### config.mk
export PLATFORM = asap7
export DESIGN_NAME = gf_2to4_frobenius_engine
export DESIGN_NICKNAME = d
export VERILOG_FILES = /design/src/rtl/gf_2to4_frobenius_engine.sv
export SDC_FILE = /design/constraint.sdc
export NUM_CORES = 1
export LEC_CHECK = 0
export BUFFER_PORTS_ARGS = -buffer_cell BUFx3_ASAP7_75t_R
export CAP_MARGIN = 20
export CORE_AREA = 1 1 5.4 5.6
export CORNER = BC
export DETAILED_ROUTE_END_ITERATION = 6
export DIE_AREA = 0 0 6.4 6.6
export GPL_TIMING_DRIVEN = 1
export PLACE_DENSITY = 0.75
export SLEW_MARGIN = 20
export SYNTH_ARGS = -nofsm -noshare
export SYNTH_HDL_FRONTEND = slang
export SYNTH_SLANG_ARGS = --single-unit
### constraint.sdc
# times in ps, capacitances in fF
create_clock -name i_clock -period 155 [get_ports i_clock]
set_input_delay 15.5 -clock i_clock [delete_from_list [all_inputs] [get_ports i_clock]]
set_output_delay 15.5 -clock i_clock [all_outputs]
set_load 5 [all_outputs]
### src/rtl/gf_2to4_frobenius_engine.sv
// Iterative GF(2^4) Frobenius engine: y = x^(2^k), one squaring per clock.
// A single squarer sits on the data register and its output recirculates
// until the requested number of squarings has been applied.

// Combinational GF(2^4) squaring map (bit 3 = MSB).
module gf_2to4_squarer (
  input  logic [3:0] i_x,
  output logic [3:0] o_y
);

  // Squaring in GF(2^4) is linear over GF(2), so it reduces to four XOR terms.
  always_comb begin
    o_y[3] = i_x[3];
    o_y[2] = i_x[3] ^ i_x[2];
    o_y[1] = i_x[2] ^ i_x[1];
    o_y[0] = i_x[3] ^ i_x[1] ^ i_x[0];
  end

endmodule

module gf_2to4_frobenius_engine #(
  parameter int unsigned NB_DATA = 4,
  parameter int unsigned NB_K    = 4
) (
  input  logic               i_clock,
  input  logic               i_reset_n,
  input  logic               i_valid,
  input  logic [NB_DATA-1:0] i_x,
  input  logic [NB_K-1:0]    i_k,
  output logic               o_ready,
  output logic               o_valid,
  output logic [NB_DATA-1:0] o_y,
  input  logic               i_ready
);

  typedef enum logic [1:0] {
    ST_IDLE = 2'd0,
    ST_RUN  = 2'd1,
    ST_DONE = 2'd2
  } state_t;

  state_t             state_q, state_d;
  logic [NB_DATA-1:0] data_q, data_d;
  logic [NB_K-1:0]    cnt_q, cnt_d;
  logic [NB_DATA-1:0] sq_data;
  logic               accept;

  gf_2to4_squarer u_squarer (
    .i_x (data_q),
    .o_y (sq_data)
  );

  assign accept = (state_q == ST_IDLE) && i_valid;

  // State register; reset discards any in-flight request.
  always_ff @(posedge i_clock) begin
    if (!i_reset_n) begin
      state_q <= ST_IDLE;
    end else begin
      state_q <= state_d;
    end
  end

  // Datapath registers: operand/count capture and the recirculating square.
  always_ff @(posedge i_clock) begin
    if (!i_reset_n) begin
      data_q <= '0;
      cnt_q  <= '0;
    end else begin
      data_q <= data_d;
      cnt_q  <= cnt_d;
    end
  end

  // Next-state logic; the spare encoding falls back to IDLE.
  always_comb begin
    state_d = ST_IDLE;
    case (state_q)
      ST_IDLE: begin
        if (accept) begin
          state_d = (i_k == '0) ? ST_DONE : ST_RUN;
        end else begin
          state_d = ST_IDLE;
        end
      end
      ST_RUN: begin
        // cnt_q counts squarings still to perform, including this cycle's.
        state_d = (cnt_q == NB_K'(1)) ? ST_DONE : ST_RUN;
      end
      ST_DONE: begin
        state_d = i_ready ? ST_IDLE : ST_DONE;
      end
      default: begin
        state_d = ST_IDLE;
      end
    endcase
  end

  // Datapath next values: load on accept, square while running, else hold.
  always_comb begin
    data_d = data_q;
    cnt_d  = cnt_q;
    case (state_q)
      ST_IDLE: begin
        if (accept) begin
          data_d = i_x;
          cnt_d  = i_k;
        end
      end
      ST_RUN: begin
        data_d = sq_data;
        cnt_d  = cnt_q - NB_K'(1);
      end
      default: begin
        data_d = data_q;
        cnt_d  = cnt_q;
      end
    endcase
  end

  // Outputs decode from state only; no combinational path from the inputs.
  always_comb begin
    o_ready = (state_q == ST_IDLE);
    o_valid = (state_q == ST_DONE);
    o_y     = data_q;
  end

endmodule

# After elaboration in Yosys (flattened, before gate mapping)

Index checks and enable logic that the tools add are counted.

Register bits: 10
Input bits: 12
Output and inout port bits: 6
Logic and storage cells: 29

$add $sub $neg: 1
Equal/unequal tests: 4
Multiplexer cells: 9
Bitwise gates (word level): 5
Reductions and logical operators: 6

Operator list:

| kind                  | count |
|---|---|
| $pmux W4 S2           | 2 |
| $mux W2               | 4 |
| $mux W4               | 2 |
| $pmux W2 S3           | 1 |
| $eq A4 B1 Y1 const B  | 1 |
| $logic_not A4 Y1      | 1 |
| $sub A4 B1 Y4 const B | 1 |
| $xor A1 B1 Y1         | 4 |
| $reduce_and A3 Y1     | 1 |
| $eq A2 B1 Y1 const B  | 1 |
| $eq A2 B2 Y1 const B  | 1 |
| $logic_not A2 Y1      | 1 |
| $ne A2 B1 Y1 const B  | 1 |
| $reduce_and A2 Y1     | 1 |
| $reduce_bool A2 Y1    | 1 |
| $logic_and A1 B1 Y1   | 1 |
| $not A1 Y1            | 1 |

# Depth between registers and ports, before layout

Word-level depth: 4
Depth in mapped cells: 5
Depth with buffers taken out: 4

# By module

From an unflattened synthesis, not the netlist that was laid out.

Cells, all modules: 78
Area total of the unflattened synthesis: 9.594 um2

By module, submodules not included:

| module                   | times used | cells an instance | area each (um2) | sequential area each (um2) |
|---|---|---|---|---|
| gf_2to4_frobenius_engine | 1          | 73                | 8.850           | 2.916 |
| gf_2to4_squarer          | 1          | 5                 | 0.744           | 0.000 |

# Worst setup path before layout

Ideal clock, no wire load.

Path kind: register to register
Start: register state_q[0]
End: register state_q[1]
Setup time: 15.0 ps
Arrival: 125.9 ps
Required time: 140.0 ps
Setup slack: 14.1 ps
Stages on the path, launching flop included: 5
Buffers on the path: 1
Period minus slack after synthesis: 140.9 ps
Path through: DFFHQNx1 BUFx6f AND3x1 AO32x1 OA21x2

Word-level cells in the longest chain between the ends: 4
Elaborated cells on any way between the ends: 6
Classes of those cells: eq/ne: 2; mux: 2; reduce/logical: 2

Ends and longest elaborated chain:

| what                   | line   | text |
|---|---|---|
| start, declared        | 42     | `state_t state_q, state_d;` |
| start signal, assigned | 60     | `state_q <= state_d;` |
| $logic_not A2 Y1       | 53, 78 |  |
| $logic_and A1 B1 Y1    | 53     | `assign accept = (state_q == ST_IDLE) && i_valid;` |
| $mux W2                | 80     | `if (accept) begin` |
| $pmux W2 S3 *          | 78     | `case (state_q)` |

Mark *: on every way between the ends. The rest lies on a longest branch, timed or not.
A chain may end at the register's enable or synchronous reset.

# Worst setup path after layout

Start: register state_q[0]
End: output port o_ready

Word-level cells in the longest chain between the ends: 1

Ends and longest elaborated chain:

| what             | line | text |
|---|---|---|
| $logic_not A2 Y1 | 123  | `o_ready = (state_q == ST_IDLE);` |
| end, declared    | 30   | `output logic o_ready,` |

Every way passes these cells.

==> run summary <==
N_diodes: 0
Total die area: 42.2 um^2
Element type at the critical path start: flop
Global-route wire length before repair: 298 um
Fmax: 6.68 GHz
Critical path class: reg2out
Worst r2r src: state_q[0]$_SDFF_PN0_
Hold buffer count at cts: 0
Largest family of logic cells by synthesized area: compound AO/OA/AOI/OAI gates
CTS tree: done
M3 WL: 79 um
Slowest cell on crit path: DFFHQNx1
M4 Wirelength: 16 um
Status: completed
Required time worst endpoint: 140 ps
Final setup TNS: 0 ps
Total chip power: 0.000325 W
M3 Use GR: 0.103
H-tree lvl count: 1
CP cell instances: BUFx3 > AND2x2 > BUFx3
Setup bufs post-CTS: 0
Syn Nets: 87
Worst-Margin Slew: 37.1 ps
# DRC: 0
Final Setup Violations: 0
Largest net degree at the start of global routing: 11
Placer Congestion: 0.481
Adder-Cell Fraction of Synth Area: 0
Synth Register Bits: 10
Post-synthesis cell type count: 24
Root Buffer: BUFx2
Slew headroom: 0.884
Router iterations before antenna repair: 3
Leak: 7.24 nW
Worst Setup SP: state_q[0]$_SDFF_PN0_
Clk Latency, worst-skew pair: 29 ps
GRT M2 Usage: 0.115
Critical Path Max Stage Delay: 46 ps
GRT Residual Overflow: 0
Clock Path Buffers: 2
Detailed placer's ending HPWL: 136 um
Tcrit/Tclk final: 0.966
Synth warnings: 1
Worst Hold Class: in2reg
Starting Density: 0.490
Die height: 6.60 um
Share of cells above drive strength 1: 0.495
Max Slew Vio Count: 0
Setup WS post-layout: 5.20 ps
Post-CTS sizing: 0
Max VDD drop: 0.00746 V
Xor-xnor portion of the synthesized cell area: 0.0346
Drt total wl: 170 um
Setup WS pre-CTS: 12.7 ps
Hold Vio Cnt, Final: 0
Syn_area_per_cell: 0.123 um^2
Minimum clock period: 150 ps
Synthesis-to-layout area growth: 30.2%
Detail Route Antenna Nets: 0
Worst Min Path Start: i_reset_n
Final setup skew: 1.42 ps
Sequential area share after synthesis: 0.315
Power Dens Cells: 26,900 mW/mm^2
Io pins: 18
Core area: 18.9 um^2
Worst-path clk slew: 16 ps
Ys async rst share: 0
Compound-gate portion of the synthesized area: 0.356
All-Layer GR Usage: 0.0538
Via/cell ratio: 5.92
I/O Buffers: 17
Via Count: 764
Die X: 6.40 um
Number of global-route vias before repair: 721
Grt M4 use: 0.0245
Final nets: 110
RSZ-0062 raised after global routing: false
Synth Cell Area: 9.26 um^2
WL/cell: 1.32 um
Layer carrying the most global-route usage: M2
FP Rows: 16
Total routed wire length on the M2 layer: 64 um
Most used cell, CP: BUFx3
Cts bufs inserted: 3
Max_cap viols: 0
Post-synthesis simple-gate area fraction: 0.175
Synth Flop Type: DFFHQNx1
CTS Sinks: 10
Worst Path Arrival: 134 ps
Synth Instances: 75
Initial DRC count: 15
CP Max Fanout: 10
CP Capture Type: primary output
path summary, 6_finish.rpt:
check,end,slack (ps),depth (start not counted)
max reg2reg,state_q[1]$_SDFF_PN0_,16,4
min,cnt_q[3]$_SDFFE_PN0P_,1,2
min reg2reg,o_y[1]$_SDFFE_PN0P_,45,1
max,o_ready,5,3
area by class of cell:
cell class	count	area (um^2)
repair buffers	21	1.90
flip-flops and latches	10	2.92
clock buffers	4	0.335
fillers	107	6.84
well taps	32	0.933
inverters	15	0.744
multi-input cells	47	5.23
synth_stat cells (2+ instances only):
library cell	count	area (um^2)
AOI221x1	2	0.408
DFFHQNx1	10	2.92
XNOR2x2	2	0.321
NAND2x1	2	0.175
AO32x1	4	0.467
AND3x1	3	0.262
OA211x2	2	0.233
BUFx6f	2	0.292
OR4x1	2	0.204
OR3x1	3	0.262
AND2x2	4	0.350
INVx2	2	0.117
INVx1	12	0.525
OAI21x1	4	0.467
AO21x1	3	0.262
OA21x2	10	1.02
worst max-delay path: cells and delay by family (launching register included):
family,cells,cell delay (ps)
buf+inv,2,40
flops,1,46
simple gates,1,19
cells by family after synthesis:
kind of cell              Yosys count
AOI/OAI and AO/OA                  28
xor gates and xnor gates            2
buffers and inverters              18
DFF                                10
and+or+nand+nor                    17
sequential cells by signal, indices dropped and copies added (netlist names):
register  cells
cnt_q         4
o_y           4
state_q       2
report_power, final:
group	total [W]	internal (W)	switching, W
Sequential	0.000128	0.000114	0.0000142
Combinational	0.000118	0.0000637	0.0000545
Clock	0.0000782	0.0000414	0.0000368
Total	0.000325	0.000219	0.000106
stage by stage:
stage | utilization | std cells | area (um^2) | hold WS [ps]
finish | 0.638 | 129 | 12.1 | 1.27
global route | 0.638 | 129 | 12.1 | 1.24
CTS | 0.638 | 129 | 12.1 | 1.71
detailed placement | 0.620 | 125 | 11.7 | 34.9
global placement | 0.620 | 125 | 11.7 | 35.3
floorplan | - | 75 | 9.26 | 24.3
cell usage in the layout, fill, tap and decap left out, types with 3 or more instances in the layout:
master,instances
AND2x2,4
AND3x1,3
AO21x1,3
AO32x1,4
BUFx2,3
BUFx3,20
DFFHQNx1,10
INVx1,12
OA21x2,10
OAI21x1,4
OR3x1,3
per-layer routing:
layer,up-vias,part of all wire
M3,56,0.46
M5,0,0.059
M7,-,0
M6,0,0
M4,13,0.094
M1,309,-
M2,386,0.38
Power figures use the tool's default switching activity.
